This design was run with modified .lib files in place of the original ASAP7 PDK's. Gate delays, capacitances and power were changed (see the excerpt below), so these are not the results of the original ASAP7. The PDK's .lef, .gds and wire RC files are unchanged.

<file path="src/rtl/mem_arb_pkg.sv">
// Shared types and sizing for the data-memory arbiter.
package mem_arb_pkg;

  localparam int unsigned DEPTH_DEFAULT = 64;
  localparam int unsigned IDX_W         = $clog2(DEPTH_DEFAULT);

  typedef enum logic {
    IDLE  = 1'b0,
    CLEAR = 1'b1
  } state_t;

  // Identifies one of the two requesters.
  typedef logic req_id_t;

endpackage

</file>
<file path="src/rtl/rr_arb2.sv">
// Two-way round-robin arbiter; the pointer names the port favoured on contention.
module rr_arb2
  import mem_arb_pkg::*;
(
  input  logic       clk,
  input  logic       rst,
  input  logic [1:0] req,
  input  logic       advance,
  output logic [1:0] gnt
);

  req_id_t ptr;

  // Single requester wins outright; on contention the pointer decides.
  always_comb begin
    gnt = req;
    if (&req) begin
      gnt = ptr ? 2'b10 : 2'b01;
    end
  end

  // After a grant, favour the port that was not just served.
  always_ff @(posedge clk or posedge rst) begin
    if (rst) begin
      ptr <= 1'b0;
    end else if (advance && (|gnt)) begin
      ptr <= gnt[0];
    end
  end

endmodule

</file>
<file path="src/rtl/mem_arbiter.sv">
// Shares one single-port data memory between the CPU LSU (port 0) and the
// display fetcher (port 1), with a built-in zero-fill engine.
module mem_arbiter
  import mem_arb_pkg::*;
#(
  parameter int unsigned DEPTH = DEPTH_DEFAULT,
  parameter int unsigned DW    = 32,
  parameter int unsigned AW    = 32
) (
  input  logic          clk,
  input  logic          rst,
  input  logic          m0_req,
  input  logic          m0_we,
  input  logic [AW-1:0] m0_addr,
  input  logic [DW-1:0] m0_wdata,
  output logic          m0_gnt,
  output logic          m0_rvalid,
  output logic [DW-1:0] m0_rdata,
  input  logic          m1_req,
  input  logic          m1_we,
  input  logic [AW-1:0] m1_addr,
  input  logic [DW-1:0] m1_wdata,
  output logic          m1_gnt,
  output logic          m1_rvalid,
  output logic [DW-1:0] m1_rdata,
  input  logic          clr_start,
  output logic          clr_busy,
  output logic          clr_done,
  output logic          mem_we,
  output logic [AW-1:0] mem_a,
  output logic [DW-1:0] mem_wd,
  input  logic [DW-1:0] mem_rd
);

  localparam int unsigned IW = (DEPTH > 1) ? $clog2(DEPTH) : 1;

  state_t        state, state_nx;
  logic [IW-1:0] idx;
  logic [1:0]    req, gnt;
  logic          arb_adv;
  logic          in0, in1;
  logic [AW-1:0] a_q;
  logic [DW-1:0] wd_q;

  assign in0 = (m0_addr[AW-1:2] < (AW-2)'(DEPTH));
  assign in1 = (m1_addr[AW-1:2] < (AW-2)'(DEPTH));

  // Requests only compete while idle and out of reset.
  assign req     = ((state == IDLE) && !rst) ? {m1_req, m0_req} : 2'b00;
  assign arb_adv = (state == IDLE);
  assign m0_gnt  = gnt[0];
  assign m1_gnt  = gnt[1];

  rr_arb2 u_arb (
    .clk     (clk),
    .rst     (rst),
    .req     (req),
    .advance (arb_adv),
    .gnt     (gnt)
  );

  // Next state and memory-side drive; address/data hold when nobody owns the bus.
  always_comb begin
    state_nx = state;
    mem_we   = 1'b0;
    mem_a    = a_q;
    mem_wd   = wd_q;
    clr_busy = 1'b0;
    case (state)
      IDLE: begin
        if (clr_start) state_nx = CLEAR;
        if (gnt[0]) begin
          mem_we = m0_we & in0;
          mem_a  = m0_addr;
          mem_wd = m0_wdata;
        end else if (gnt[1]) begin
          mem_we = m1_we & in1;
          mem_a  = m1_addr;
          mem_wd = m1_wdata;
        end
      end
      CLEAR: begin
        clr_busy = 1'b1;
        mem_we   = 1'b1;
        mem_a    = AW'({idx, 2'b00});
        mem_wd   = '0;
        if (idx == IW'(DEPTH - 1)) state_nx = IDLE;
      end
      default: state_nx = IDLE;
    endcase
  end

  // State, clear index, held bus values and the completion pulse.
  always_ff @(posedge clk or posedge rst) begin
    if (rst) begin
      state    <= IDLE;
      idx      <= '0;
      a_q      <= '0;
      wd_q     <= '0;
      clr_done <= 1'b0;
    end else begin
      state    <= state_nx;
      a_q      <= mem_a;
      wd_q     <= mem_wd;
      clr_done <= (state == CLEAR) && (state_nx == IDLE);
      if ((state == CLEAR) && (state_nx == CLEAR)) begin
        idx <= idx + IW'(1);
      end else begin
        idx <= '0;
      end
    end
  end

  // Read responses: capture at the end of the grant cycle, pulse valid next cycle.
  always_ff @(posedge clk or posedge rst) begin
    if (rst) begin
      m0_rvalid <= 1'b0;
      m0_rdata  <= '0;
      m1_rvalid <= 1'b0;
      m1_rdata  <= '0;
    end else begin
      m0_rvalid <= gnt[0] & ~m0_we;
      m1_rvalid <= gnt[1] & ~m1_we;
      if (gnt[0] && !m0_we) m0_rdata <= in0 ? mem_rd : '0;
      if (gnt[1] && !m1_we) m1_rdata <= in1 ? mem_rd : '0;
    end
  end

endmodule

</file>
<file path="config.mk">
export PLATFORM = asap7
export DESIGN_NAME = mem_arbiter
export DESIGN_NICKNAME = d
export VERILOG_FILES = /design/src/rtl/mem_arb_pkg.sv /design/src/rtl/rr_arb2.sv /design/src/rtl/mem_arbiter.sv
export SDC_FILE = /design/constraint.sdc
export NUM_CORES = 1
export LEC_CHECK = 0
export BUFFER_PORTS_ARGS = -buffer_cell BUFx2_ASAP7_75t_R
export CAP_MARGIN = 20
export CORE_UTILIZATION = 55
export CORNER = TC
export DETAILED_ROUTE_END_ITERATION = 16
export PLACE_DENSITY = 0.86
export SETUP_SLACK_MARGIN = 20.0
export SLEW_MARGIN = 20
export SYNTH_ARGS = -nofsm -noshare
export SYNTH_HDL_FRONTEND = slang
export SYNTH_SLANG_ARGS = --single-unit
export TC_NLDM_LIB_FILES = /design/modified/asap7sc7p5t_AO_RVT_TT_nldm_211120.lib /design/modified/asap7sc7p5t_INVBUF_RVT_TT_nldm_220122.lib /design/modified/asap7sc7p5t_OA_RVT_TT_nldm_211120.lib /design/modified/asap7sc7p5t_SIMPLE_RVT_TT_nldm_211120.lib /design/modified/asap7sc7p5t_SEQ_RVT_TT_nldm_220123.lib
</file>
<file path="constraint.sdc">
# times in ps, capacitances in fF
create_clock -name clk -period 1170 [get_ports clk]
set_input_delay 58.5 -clock clk [delete_from_list [all_inputs] [get_ports clk]]
set_output_delay 58.5 -clock clk [all_outputs]
set_load 3 [all_outputs]
</file>
<file path="asap7_excerpts/config.mk">
# Some lines of asap7/config.mk
# The design's config.mk overrides what is set with ?=.
export DONT_USE_CELLS          = *x1p*_ASAP7* *xp*_ASAP7*
export DONT_USE_CELLS          += SDF* ICG*
export MIN_ROUTING_LAYER       ?= M2
export MIN_CLK_ROUTING_LAYER   ?= M4
export MAX_ROUTING_LAYER       ?= M7
</file>
<file path="asap7_excerpts/tech.lef">
# Some lines of asap7/lef/asap7_tech_1x_201209.lef
LAYER M2
  TYPE ROUTING ;
  DIRECTION HORIZONTAL ;
  WIDTH 0.018 ;
  PITCH 0.045 0.036 ;
END M2
LAYER M3
  TYPE ROUTING ;
  DIRECTION VERTICAL ;
  PITCH 0.036 ;
  WIDTH 0.018 ;
END M3
LAYER M4
  TYPE ROUTING ;
  DIRECTION HORIZONTAL ;
  PITCH 0.048 ;
  WIDTH 0.024 ;
END M4
LAYER M5
  TYPE ROUTING ;
  DIRECTION VERTICAL ;
  PITCH 0.048 ;
  WIDTH 0.024 ;
END M5
LAYER M6
  TYPE ROUTING ;
  DIRECTION HORIZONTAL ;
  PITCH 0.064 ;
  WIDTH 0.032 ;
END M6
LAYER M7
  TYPE ROUTING ;
  DIRECTION VERTICAL ;
  PITCH 0.064 ;
  WIDTH 0.032 ;
  TYPE ROUTING ;
  DIRECTION VERTICAL ;
END M7
# Some lines of asap7/lef/asap7sc7p5t_28_R_1x_220121a.lef
SITE asap7sc7p5t
  CLASS CORE ;
  SIZE 0.054 BY 0.270 ;
END asap7sc7p5t
</file>
<file path="asap7_excerpts/setRC.tcl">
# Some lines of asap7/setRC.tcl
# Resistance in kohm and capacitance in fF, per um of wire. Final timing uses extracted values instead.
set_layer_rc -layer M2 -resistance 4.62311E-02 -capacitance 1.84542E-01
set_layer_rc -layer M3 -resistance 3.63251E-02 -capacitance 1.53955E-01
set_layer_rc -layer M4 -resistance 2.03083E-02 -capacitance 1.89434E-01
set_layer_rc -layer M5 -resistance 1.93005E-02 -capacitance 1.71593E-01
set_layer_rc -layer M6 -resistance 1.18619E-02 -capacitance 1.76146E-01
set_layer_rc -layer M7 -resistance 1.25311E-02 -capacitance 1.47030E-01
set_wire_rc -signal -resistance 3.23151E-02 -capacitance 1.73323E-01
set_wire_rc -clock -resistance 5.13971E-02 -capacitance 1.44549E-01
</file>
<file path="asap7_excerpts/modified/cells.lib">
/* modified .lib (not the original values) */
/* Excerpt of the modified library that the flow read. Cells: for some kinds of gate, the type with
   the most total area after synthesis of the first run. Some cells of the worst setup path after
   synthesis of the first run are included. Some of that path's arcs have their delay table, with
   only the index points near the path's slews and loads. Where several tables fit an arc's edges,
   the slowest sets its delay; tables that set no delay on this path are left out. Further tables
   are examples, with their first few index points only. Units and nominal conditions, the same in
   each file, are given once. Everything else is left out. */
/* /design/modified/asap7sc7p5t_AO_RVT_TT_nldm_211120.lib (modified) */
library (asap7sc7p5t_AO_RVT_TT_nldm_211120) {
  delay_model : table_lookup;
  capacitive_load_unit (1,ff);
  leakage_power_unit : "1pW";
  time_unit : "1ps";
  voltage_unit : "1V";
  nom_voltage : 0.7;
  lu_table_template (delay_template_7x7_x1) {
    variable_1 : input_net_transition;
    variable_2 : total_output_net_capacitance;
  }
  power_lut_template (power_template_7x7_x1) {
    variable_1 : input_transition_time;
    variable_2 : total_output_net_capacitance;
  }
  cell (AO221x1_ASAP7_75t_R) {
    area : 0.1458;
    leakage_power () {
      value : 140.445;
    }
    pin (Y) {
      direction : output;
      function : "(A1 * A2) + (B1 * B2) + (C)";
      timing () {
        related_pin : "C";
        timing_sense : positive_unate;
        timing_type : combinational;
        when : "(A1 * !A2 * !B1 * !B2)";
        cell_rise (delay_template_7x7_x1) {
          index_1 ("40, 80");
          index_2 ("0.72, 1.44");
          values ( \
            "31.0805, 34.6628", \
            "39.4763, 43.2025" \
          );
        }
      }
      internal_power () {
        related_pin : "C";
        when : "(!A1 * !A2 * !B1 * !B2)";
        rise_power (power_template_7x7_x1) {
          index_1 ("5, 10, 20");
          index_2 ("0.72, 1.44, 2.88");
          values ( \
            "0.124771, 0.129788, 0.134497", \
            "0.121773, 0.126575, 0.131616", \
            "0.115942, 0.119351, 0.123201" \
          );
        }
      }
    }
    pin (A1) {
      direction : input;
      capacitance : 0.533258;
    }
    pin (A2) {
      direction : input;
      capacitance : 0.494495;
    }
    pin (B1) {
      direction : input;
      capacitance : 0.585155;
    }
    pin (B2) {
      direction : input;
      capacitance : 0.547998;
    }
    pin (C) {
      direction : input;
      capacitance : 0.544274;
    }
  }
}
/* /design/modified/asap7sc7p5t_INVBUF_RVT_TT_nldm_220122.lib (modified) */
library (asap7sc7p5t_INVBUF_RVT_TT_nldm_211120) {
  lu_table_template (delay_template_7x7_x1) {
    variable_1 : input_net_transition;
    variable_2 : total_output_net_capacitance;
  }
  cell (BUFx2_ASAP7_75t_R) {
    area : 0.0729;
    leakage_power () {
      value : 257.845;
    }
    pin (Y) {
      direction : output;
      function : "A";
      timing () {
        related_pin : "A";
        timing_sense : positive_unate;
        timing_type : combinational;
        cell_rise (delay_template_7x7_x1) {
          index_1 ("20, 40");
          index_2 ("46.08, 92.16");
          values ( \
            "133.831, 243.164", \
            "140.506, 249.858" \
          );
        }
      }
    }
    pin (A) {
      direction : input;
      capacitance : 0.55565;
    }
  }
  cell (INVx1_ASAP7_75t_R) {
    area : 0.04374;
    leakage_power () {
      value : 71.1107;
    }
    pin (Y) {
      direction : output;
      function : "!A";
    }
    pin (A) {
      direction : input;
      capacitance : 0.650924;
    }
  }
  cell (INVx2_ASAP7_75t_R) {
    area : 0.05832;
    pin (Y) {
      direction : output;
      function : "!A";
      timing () {
        related_pin : "A";
        timing_sense : negative_unate;
        timing_type : combinational;
        cell_rise (delay_template_7x7_x1) {
          index_1 ("5, 10, 20");
          index_2 ("2.88, 5.76, 11.52");
          values ( \
            "13.6514, 22.0468, 38.5097", \
            "16.2217, 24.5642, 41.1391", \
            "21.4878, 30.1317, 46.5637" \
          );
        }
      }
    }
    pin (A) {
      direction : input;
      capacitance : 1.25245;
    }
  }
}
/* /design/modified/asap7sc7p5t_OA_RVT_TT_nldm_211120.lib (modified) */
library (asap7sc7p5t_OA_RVT_TT_nldm_211120) {
  lu_table_template (delay_template_7x7_x1) {
    variable_1 : input_net_transition;
    variable_2 : total_output_net_capacitance;
  }
  power_lut_template (power_template_7x7_x1) {
    variable_1 : input_transition_time;
    variable_2 : total_output_net_capacitance;
  }
  cell (OA211x2_ASAP7_75t_R) {
    area : 0.11664;
    pin (Y) {
      direction : output;
      function : "(A1 * B * C) + (A2 * B * C)";
      timing () {
        related_pin : "B";
        timing_sense : positive_unate;
        timing_type : combinational;
        when : "(A1 * !A2 * C)";
        cell_rise (delay_template_7x7_x1) {
          index_1 ("10, 20, 40");
          index_2 ("1.44, 2.88, 5.76, 11.52");
          values ( \
            "52.6585, 60.404, 73.3489, 96.1971", \
            "57.1311, 64.8729, 77.8051, 100.662", \
            "65.9646, 73.5637, 86.5696, 109.468" \
          );
        }
      }
    }
    pin (A1) {
      direction : input;
      capacitance : 0.663805;
    }
    pin (A2) {
      direction : input;
      capacitance : 0.702995;
    }
    pin (B) {
      direction : input;
      capacitance : 0.535584;
    }
    pin (C) {
      direction : input;
      capacitance : 0.550057;
    }
  }
  cell (OAI22x1_ASAP7_75t_R) {
    area : 0.1458;
    leakage_power () {
      value : 380.039;
    }
    pin (Y) {
      direction : output;
      function : "(!A1 * !A2) + (!B1 * !B2)";
      internal_power () {
        related_pin : "B2";
        when : "(!A1 * A2 * !B1)";
        rise_power (power_template_7x7_x1) {
          index_1 ("5, 10, 20");
          index_2 ("0.72, 1.44");
          values ( \
            "0.658554, 0.659992", \
            "0.648129, 0.64838", \
            "0.639346, 0.642817" \
          );
        }
      }
    }
    pin (A1) {
      direction : input;
      capacitance : 1.45557;
    }
    pin (A2) {
      direction : input;
      capacitance : 1.64315;
    }
    pin (B1) {
      direction : input;
      capacitance : 1.3311;
    }
    pin (B2) {
      direction : input;
      capacitance : 1.52563;
    }
  }
}
/* /design/modified/asap7sc7p5t_SIMPLE_RVT_TT_nldm_211120.lib (modified) */
library (asap7sc7p5t_SIMPLE_RVT_TT_nldm_211120) {
  lu_table_template (delay_template_7x7_x1) {
    variable_1 : input_net_transition;
    variable_2 : total_output_net_capacitance;
  }
  cell (AND5x1_ASAP7_75t_R) {
    area : 0.11664;
    leakage_power () {
      value : 102.824;
    }
    pin (Y) {
      direction : output;
      function : "(A * B * C * D * E)";
      timing () {
        related_pin : "D";
        timing_sense : positive_unate;
        timing_type : combinational;
        cell_rise (delay_template_7x7_x1) {
          index_1 ("160, 320");
          index_2 ("5.76, 11.52");
          values ( \
            "133.416, 173.893", \
            "150.673, 191.692" \
          );
        }
      }
    }
    pin (A) {
      direction : input;
      capacitance : 0.592772;
    }
    pin (B) {
      direction : input;
      capacitance : 0.537811;
    }
    pin (C) {
      direction : input;
      capacitance : 0.536744;
    }
    pin (D) {
      direction : input;
      capacitance : 0.538399;
    }
    pin (E) {
      direction : input;
      capacitance : 0.580778;
    }
  }
  cell (NAND2x1_ASAP7_75t_R) {
    area : 0.08748;
    leakage_power () {
      value : 104.921;
    }
    pin (Y) {
      direction : output;
      function : "(!A) + (!B)";
      timing () {
        related_pin : "A";
        timing_sense : negative_unate;
        timing_type : combinational;
        cell_rise (delay_template_7x7_x1) {
          index_1 ("5, 10");
          index_2 ("0.72, 1.44, 2.88");
          values ( \
            "13.3865, 17.2103, 24.6684", \
            "15.5993, 19.5487, 26.9819" \
          );
        }
      }
    }
    pin (A) {
      direction : input;
      capacitance : 1.20802;
    }
    pin (B) {
      direction : input;
      capacitance : 1.2082;
    }
  }
  cell (NOR3x1_ASAP7_75t_R) {
    area : 0.16038;
    leakage_power () {
      value : 112.423;
    }
    pin (Y) {
      direction : output;
      function : "(!A * !B * !C)";
      timing () {
        related_pin : "A";
        timing_sense : negative_unate;
        timing_type : combinational;
        cell_rise (delay_template_7x7_x1) {
          index_1 ("5, 10, 20");
          index_2 ("0.72, 1.44, 2.88");
          values ( \
            "9.43825, 12.5156, 18.4933", \
            "10.8254, 13.9881, 19.9214", \
            "13.2941, 16.9312, 22.8899" \
          );
        }
      }
    }
    pin (A) {
      direction : input;
      capacitance : 1.26321;
    }
    pin (B) {
      direction : input;
      capacitance : 1.22708;
    }
    pin (C) {
      direction : input;
      capacitance : 1.18579;
    }
  }
  cell (OR4x1_ASAP7_75t_R) {
    area : 0.10206;
    leakage_power () {
      value : 143.9;
    }
    pin (Y) {
      direction : output;
      function : "(A) + (B) + (C) + (D)";
      timing () {
        related_pin : "A";
        timing_sense : positive_unate;
        timing_type : combinational;
        cell_rise (delay_template_7x7_x1) {
          index_1 ("5, 10");
          index_2 ("0.72, 1.44");
          values ( \
            "14.4413, 17.7216", \
            "16.2548, 19.5196" \
          );
        }
      }
    }
    pin (A) {
      direction : input;
      capacitance : 0.620022;
    }
    pin (B) {
      direction : input;
      capacitance : 0.573929;
    }
    pin (C) {
      direction : input;
      capacitance : 0.569688;
    }
    pin (D) {
      direction : input;
      capacitance : 0.589921;
    }
  }
  cell (TIEHIx1_ASAP7_75t_R) {
    area : 0.04374;
    leakage_power () {
      value : 1.2188;
    }
    pin (H) {
      direction : output;
      function : "1";
    }
  }
  cell (XNOR2x2_ASAP7_75t_R) {
    area : 0.16038;
    leakage_power () {
      value : 283.844;
    }
    pin (Y) {
      direction : output;
      function : "(A * B) + (!A * !B)";
      timing () {
        related_pin : "A";
        timing_sense : positive_unate;
        timing_type : combinational;
        when : "B";
        cell_rise (delay_template_7x7_x1) {
          index_1 ("5, 10, 20");
          index_2 ("1.44, 2.88");
          values ( \
            "34.6334, 40.4782", \
            "36.4594, 42.3035", \
            "40.015, 45.8397" \
          );
        }
      }
    }
    pin (A) {
      direction : input;
      capacitance : 1.2839;
    }
    pin (B) {
      direction : input;
      capacitance : 1.24126;
    }
  }
}
/* /design/modified/asap7sc7p5t_SEQ_RVT_TT_nldm_220123.lib (modified) */
library (asap7sc7p5t_SEQ_RVT_TT_nldm_220123) {
  lu_table_template (delay_template_7x7) {
    variable_1 : input_net_transition;
    variable_2 : total_output_net_capacitance;
  }
  power_lut_template (passive_power_template_7x1) {
    variable_1 : input_transition_time;
  }
  cell (DFFASRHQNx1_ASAP7_75t_R) {
    area : 0.37908;
    leakage_power () {
      value : 331.838;
    }
    pin (QN) {
      direction : output;
      function : "IQN";
      timing () {
        related_pin : "CLK";
        timing_sense : non_unate;
        timing_type : rising_edge;
        cell_rise (delay_template_7x7) {
          index_1 ("5, 10");
          index_2 ("0.72, 1.44");
          values ( \
            "85.1348, 93.7445", \
            "87.9978, 96.6047" \
          );
        }
      }
    }
    pin (CLK) {
      direction : input;
      capacitance : 0.615656;
      internal_power () {
        when : "(!D * !RESETN * !SETN * !QN)";
        rise_power (passive_power_template_7x1) {
          index_1 ("5, 10, 20");
          values ( \
            "0.312406, 0.309006, 0.303297" \
          );
        }
      }
    }
    pin (D) {
      direction : input;
      capacitance : 0.747033;
    }
    pin (RESETN) {
      direction : input;
      capacitance : 0.983921;
    }
    pin (SETN) {
      direction : input;
      capacitance : 1.43567;
    }
    ff (IQN,IQNN) {
      clear : "!SETN";
      clocked_on : "CLK";
      next_state : "!D";
      preset : "!RESETN";
    }
  }
}
</file>
The following results are with the modified .lib, not the original.
-- The excerpt's cells in the synthesized netlist of the first run
- cells by type (library cell ; number ; area of all instances (um2)):
    DFFASRHQNx1 ; 139 ; 52.692
    OAI22x1 ; 64 ; 9.331
    AO221x1 ; 63 ; 9.185
    INVx1 ; 178 ; 7.786
    AND5x1 ; 65 ; 7.582
    OA211x2 ; 58 ; 6.765
    OR4x1 ; 40 ; 4.082
    BUFx2 ; 54 ; 3.937
    NAND2x1 ; 38 ; 3.324
    NOR3x1 ; 2 ; 0.321
    XNOR2x2 ; 1 ; 0.160
    INVx2 ; 1 ; 0.058
    TIEHIx1 ; 1 ; 0.044
    types not in the excerpt (20) ; 85 ; 9.506
    total ; 789 ; 114.774

-- Slew, load and delay along the worst setup path after synthesis of the first run
Ideal clock, no wire load.
- path type: input -> output
- input arrival: 58.5 ps
- arcs (library cell ; timing arc ; edge in and out ; slew at the input (ps) ; load (fF) ; arc delay (ps) ; arrival at the output (ps)):
    INVx2 ; A -> Y ; fall -> rise ; 0.0 ; 3.44 ; 12.7 ; 71.2
    BUFx2 ; A -> Y ; rise -> rise ; 23.3 ; 141.54 ; 361.4 ; 432.6
    AND5x1 ; D -> Y ; rise -> rise ; 748.0 ; 0.54 ; 158.3 ; 591.0
    AO221x1 ; C -> Y ; rise -> rise ; 44.0 ; 0.54 ; 31.0 ; 622.0
    OA211x2 ; B -> Y ; rise -> rise ; 13.3 ; 3.75 ; 65.8 ; 687.7
- arrival time: 687.7 ps
- data required time: 1111.5 ps
- setup slack: 423.8 ps

The following results are with the modified .lib, not the original.
==> results of run 1 <==
## cell usage after synthesis, drive strengths merged, types with 6 or more instances
cell type,number
AND5,65
INV,180
OR3,6
OR5,6
OAI22,64
BUF,95
NAND2,38
OA211,58
AND3,7
AO221,63
OR4,40
DFFASRHQN,139
## final cells by class
| class | instances | area (um^2) |
|---|---|---|
| Tap cell | 106 | 3.091 |
| Inverter | 180 | 8.004 |
| Tie cell | 139 | 6.080 |
| Fill cell | 1021 | 57.11 |
| Clock inverter | 14 | 1.385 |
| Multi-Input combinational cell | 374 | 45.96 |
| Timing Repair Buffer | 364 | 28.49 |
| Clock buffer | 18 | 3.514 |
| Sequential cell | 139 | 52.69 |
## cells by family after synthesis
family / Yosys count
compound gates: 202
xor+xnor: 2
buf+inv: 275
flops: 139
other cells: 1
simple gates: 170
## registers in the layout (all words and copies together) (netlist names)
signal / flops
m1_rdata: 32
m0_rvalid: 1
m1_rvalid: 1
state: 1
u_arb.ptr: 1
wd_q: 32
idx: 6
clr_done: 1
m0_rdata: 32
a_q: 32
## final timing paths
path	startpoint	to	depth (start not counted)
setup / recovery	state$_DFF_PP0_	mem_a[23]	6
hold / removal	m0_wdata[13]	wd_q[13]$_DFF_PP0_	2
setup reg to reg	state$_DFF_PP0_	a_q[23]$_DFF_PP0_	5
hold reg to reg	m0_rdata[3]$_DFFE_PP0P_	m0_rdata[3]$_DFFE_PP0P_	1
max in group asynchronous	rst	idx[5]$_DFF_PP0_	7
min in group asynchronous	rst	wd_q[13]$_DFF_PP0_	5
## power breakdown
group / leakage [nW] / internal, mW / switching [mW]
clock: 12.3 / 0.0817 / 0.0746
combinational: 147 / 0.106 / 0.120
sequential: 27.2 / 0.199 / 0.0350
total: 186 / 0.387 / 0.230
## worst max-delay path, stage by stage (launching register included)
cell and delay, ps:
DFFASRHQNx1 103, BUFx6f 47, AND3x4 213, NAND2x1 57, BUFx3 90, OA211x2 117
BUFx2 38
## layout by cell type (no fill, tap or decap), types with 5 or more instances in the layout
master / count
AND2x2: 5
OA211x2: 58
OR4x1: 40
BUFx6f: 6
INVx3: 6
AO221x1: 63
OR3x1: 6
OR5x1: 6
AND5x1: 65
BUFx10: 16
BUFx3: 9
AND3x1: 6
DFFASRHQNx1: 139
INVx1: 178
TIEHIx1: 139
OA31x2: 5
OAI22x1: 64
NAND2x1: 38
BUFx2: 346
AO22x1: 5
## stage by stage
| step | utilization [%] | hold WS, ps | instances | setup slack, ps |
|---|---|---|---|---|
| final | 72.32 | 5.757 | 1334 | 175.5 |
| after global routing | 72.32 | -0.2102 | 1334 | 180.8 |
| after detailed placement | 67.51 | 102.6 | 1253 | 415.6 |
| after global placement | 67.37 | 102.7 | 1251 | 418.7 |
| after floorplan | - | 78.06 | 927 | 423.8 |
| after CTS | 71.08 | 2.496 | 1319 | 303.1 |
## layer usage
layer / global-route usage [%] / up-vias
M5: 5.264 / 0
M2: 29.33 / 5324
M7: 0 / -
M6: 0 / 0
M4: 7.195 / 191
M1: - / 3587
M3: 24.42 / 1048
==> flow_summary.ini, run 1 <==
[drt]
drt-vias-per-instance = 7.609
vias = 10150
postRouteAntennaNets = 0
route.m4.wl_um = 542
top_layer_used = M5
wl_m2_um = 905
drt_iter0_drc = 445
route.detailed.drc = 0
wl_per_cell_um = 2.288
drt_pre_antenna_iters = 4
dr_wl_m3_mm = 1.406
totalWireLength_mm = 3.052

[floorplan]
start_util_pct = 55.63
io_pins = 302
dieArea_um2 = 270.4
die_h_um = 16.45
dieWidth_um = 16.45
rows = 53
coreArea_um2 = 206.3

[sta]
fin_crit_sh_pct = 85.00
setup-violations-final = 0
rsz0062_at_grt = no
clock_skew_ps = 7.394
tns_ps = 0
fmax_mhz = 1005
max-slew-margin-rel_pct = -13.73
hold_viol = 0
max_slew.worst_pin.slew_ps = 363.9
min_period_ps = 994.5
slew_violations = 86

[clock_network]
numCtsBuffers = 17
clock_tree.buffer_depth = 2
h-tree-depth = 4
root_buffer = BUFx4
cts_tree = built
clkTransAtPathRegs_ps = 22
cts_hold_buf = 34
cts_setup_buffers = 0
cts_resized = 0
clock_latency_ps = 106
cts.sinks = 139

[run_status]
status = finished, violations left
violations = slew limit

[yosys]
seq_area_frac_synth_pct = 45.91
async_flop_share_pct = 100.0
yosys-top-cells-area = DFFASRHQNx1 46%, OAI22x1 8.1%, AO221x1 8.0%, INVx1 6.8%, AND5x1 6.6%
syn-cell-area_um2 = 114.8
synth_fa_ha_area_share_pct = 0
synth-compound-area-share_pct = 24.26
synth_cells = 789
synth_top_area_share_pct = 45.91
synth_area_leader_cell = DFFASRHQNx1
synthSimpleGateAreaFrac_pct = 15.50
ys_ff_latch = 139
synth_comb_area_leader = compound AO/OA/AOI/OAI gates
synthFlopType = DFFASRHQNx1
ys_types = 33
ys_warn_count = 1
synth.avg_cell_area_um2 = 0.1455
synthXorXnorAreaFrac_pct = 0.2795

[global_routing]
grt_pass1_wl_mm = 4.611
grt_use_total_pct = 13.28
grt_overflow = 0
grt_max_degree = 133
grt_pass1_vias = 9037

[placed_design]
gp_congestion = 0.5837
place_hpwl_mm = 2.085
placed_area_um2 = 139.3
portBuffers = 301

[finish]
final_cell_area_um2 = 149.2
antenna_cells = 0
drive_gt1_share_pct = 38.44
syn_to_final_growth_pct = 30.01
final_nets = 1382

[setup_path]
path_class = flip-flop to primary output
worstPathArrival_ps = 936
rrSetupSlack_ps = 343
start_kind = flip-flop
endpoint_kind = primary output
critPathRequiredTime_ps = 1112
crit_fanout = 132

[job]
max_cap_viol_count = 0

[pwr]
ir_drop_v = 0.001673
leakagePower_nw = 186.5
p_total_mw = 0.6170
power.density_nw_per_um2 = 4135

[worst_hold_path]
hold_path_class = primary input to flip-flop
Note: power is estimated with default switching activity, not from simulation.
==> run 2, diff against run 1 <==
CORE_MARGIN = 1.5   (was unset)
CORE_UTILIZATION = 47   (was 55)
PLACE_DENSITY = 0.78   (was 0.86)
clock period = 830 ps   (was 1170 ps; I/O delays follow)
The following results are with the modified .lib, not the original.
==> run 2 against run 1 <==
The flow now finishes without violations. Die area increased by 28%. First-iteration DRC count fell by 9.0%. Sequential cell count did not move. Sequential power increased by 41%. Critical path type unchanged. Critical endpoint is now mem_wd[16].
==> flow_summary.ini, run 2 (synthesis gave the netlist of run 1 again) <==
[sta]
tns_ps = 0
setup-violations-final = 0
hold_viol = 0
setup_slack_ps = 130.6
fmax_mhz = 1430
slew_violations = 0
max_slew.worst_pin.slew_ps = 251.0
min_period_ps = 699.4
rsz0062_at_grt = no
fin_hold_ws_ps = 5.058
fin_crit_sh_pct = 84.26
clock_skew_ps = 7.548
max-slew-margin-rel_pct = 21.55

[run_status]
status = finished clean

[floorplan]
rows = 57
dieArea_um2 = 346.9
dieWidth_um = 18.63
die_h_um = 18.63
io_pins = 302
coreArea_um2 = 240.2
start_util_pct = 47.79

[finish]
final_cell_count_no_fill = 1443
drive_gt1_share_pct = 43.04
antenna_cells = 0
post-route-util_pct = 65.68
mostFrequentLayoutCell = BUFx2
final_cell_area_um2 = 157.8
syn_to_final_growth_pct = 37.45
mostFrequentLayoutCells = 445 x BUFx2, 179 x INVx1, 139 x DFFASRHQNx1, 139 x TIEHIx1, 65 x AND5x1
final_nets = 1483

[pwr]
ir_drop_v = 0.003158
combPwrFrac_pct = 37.0
power.density_nw_per_um2 = 5693
power.share.switching_pct = 38.07
intPower_mw = 0.5560
clkPwrFrac_pct = 26.2
p_total_mw = 0.8982
seqPwrFrac_pct = 36.8
leakagePower_nw = 200.7
power_switching_mw = 0.3420

[setup_path]
start_kind = flip-flop
endpoint_kind = primary output
critPathRequiredTime_ps = 789
worstPathArrival_ps = 658
crit_fanout = 44
path_class = flip-flop to primary output

[worst_hold_path]
hold_path_class = primary input to flip-flop

[clock_network]
clock_tree.buffer_depth = 2
root_buffer = BUFx4
cts_tree = built
cts_resized = 0
cts.sinks = 139
cts_setup_buffers = 0
h-tree-depth = 4
clock_latency_ps = 106
numCtsBuffers = 17
cts_hold_buf = 142
clkTransAtPathRegs_ps = 24

[drt]
drt_pre_antenna_iters = 4
dr_wl_m3_mm = 1.569
postRouteAntennaNets = 0
route.m4.wl_um = 584
vias = 10660
wl_m2_mm = 1.071
wl_per_cell_um = 2.369
totalWireLength_mm = 3.418
drt_iter0_drc = 405
drt-vias-per-instance = 7.387
route.detailed.drc = 0

[placed_design]
place_hpwl_mm = 2.269
place_ws_ps = 236.0
gp_congestion = 0.5929
dp.cells = 1263
portBuffers = 301
placed_area_um2 = 139.7

[global_routing]
grt_overflow = 0
grt_use_total_pct = 11.31
grt_pass1_wl_mm = 5.133
grt_max_degree = 131
grt_pass1_vias = 9573

[job]
max_cap_viol_count = 0
## run 2: area by class of cell
cell class | instances | area [um^2]
fill | 1210 | 82.42
sequential | 139 | 52.69
multi-input combinational | 374 | 45.96
timing repair buffer | 465 | 35.88
inverter | 180 | 8.004
tie | 139 | 6.080
clock buffer | 17 | 3.368
tap | 114 | 3.324
clock inverter | 15 | 2.449
## run 2: worst max-delay path: stages (launching register included)
cell and delay (ps):
DFFASRHQNx1 130, INVx3 59, OR4x1 113, BUFx6f 65, AO221x1 46, OA211x2 76, BUFx2 41
## run 2: path summary, 6_finish.rpt
check	from	to	slack (ps)	cells after the start
worst min register to register	m0_rdata[29]$_DFFE_PP0P_	m0_rdata[29]$_DFFE_PP0P_	108	1
worst max register to register	u_arb.ptr$_DFFE_PP0P_	wd_q[7]$_DFF_PP0_	289	5
max in group asynchronous	rst	wd_q[26]$_DFF_PP0_	645	7
min in group asynchronous	rst	a_q[22]$_DFF_PP0_	14	5
worst min-delay path	mem_rd[4]	m0_rdata[4]$_DFFE_PP0P_	5	5
worst max-delay path	state$_DFF_PP0_	mem_wd[16]	131	6
## run 2: power by group through the flow
stage	sequential (mW)	clock (mW)	combinational (mW)
floorplan	0.329	0	0.226
global placement	0.335	0	0.309
detailed placement	0.336	0	0.311
CTS	0.330	0.236	0.324
global route	0.334	0.242	0.346
finish	0.331	0.235	0.332
## run 2: layer usage
layer / part of all wire [%] / track usage, % / vias up
M1: - / - / 3789
M2: 31 / 25.26 / 5564
M3: 46 / 21.06 / 1099
M4: 17 / 5.794 / 208
M5: 5.6 / 3.975 / 0
M6: 0 / 0 / 0
M7: 0 / 0 / -
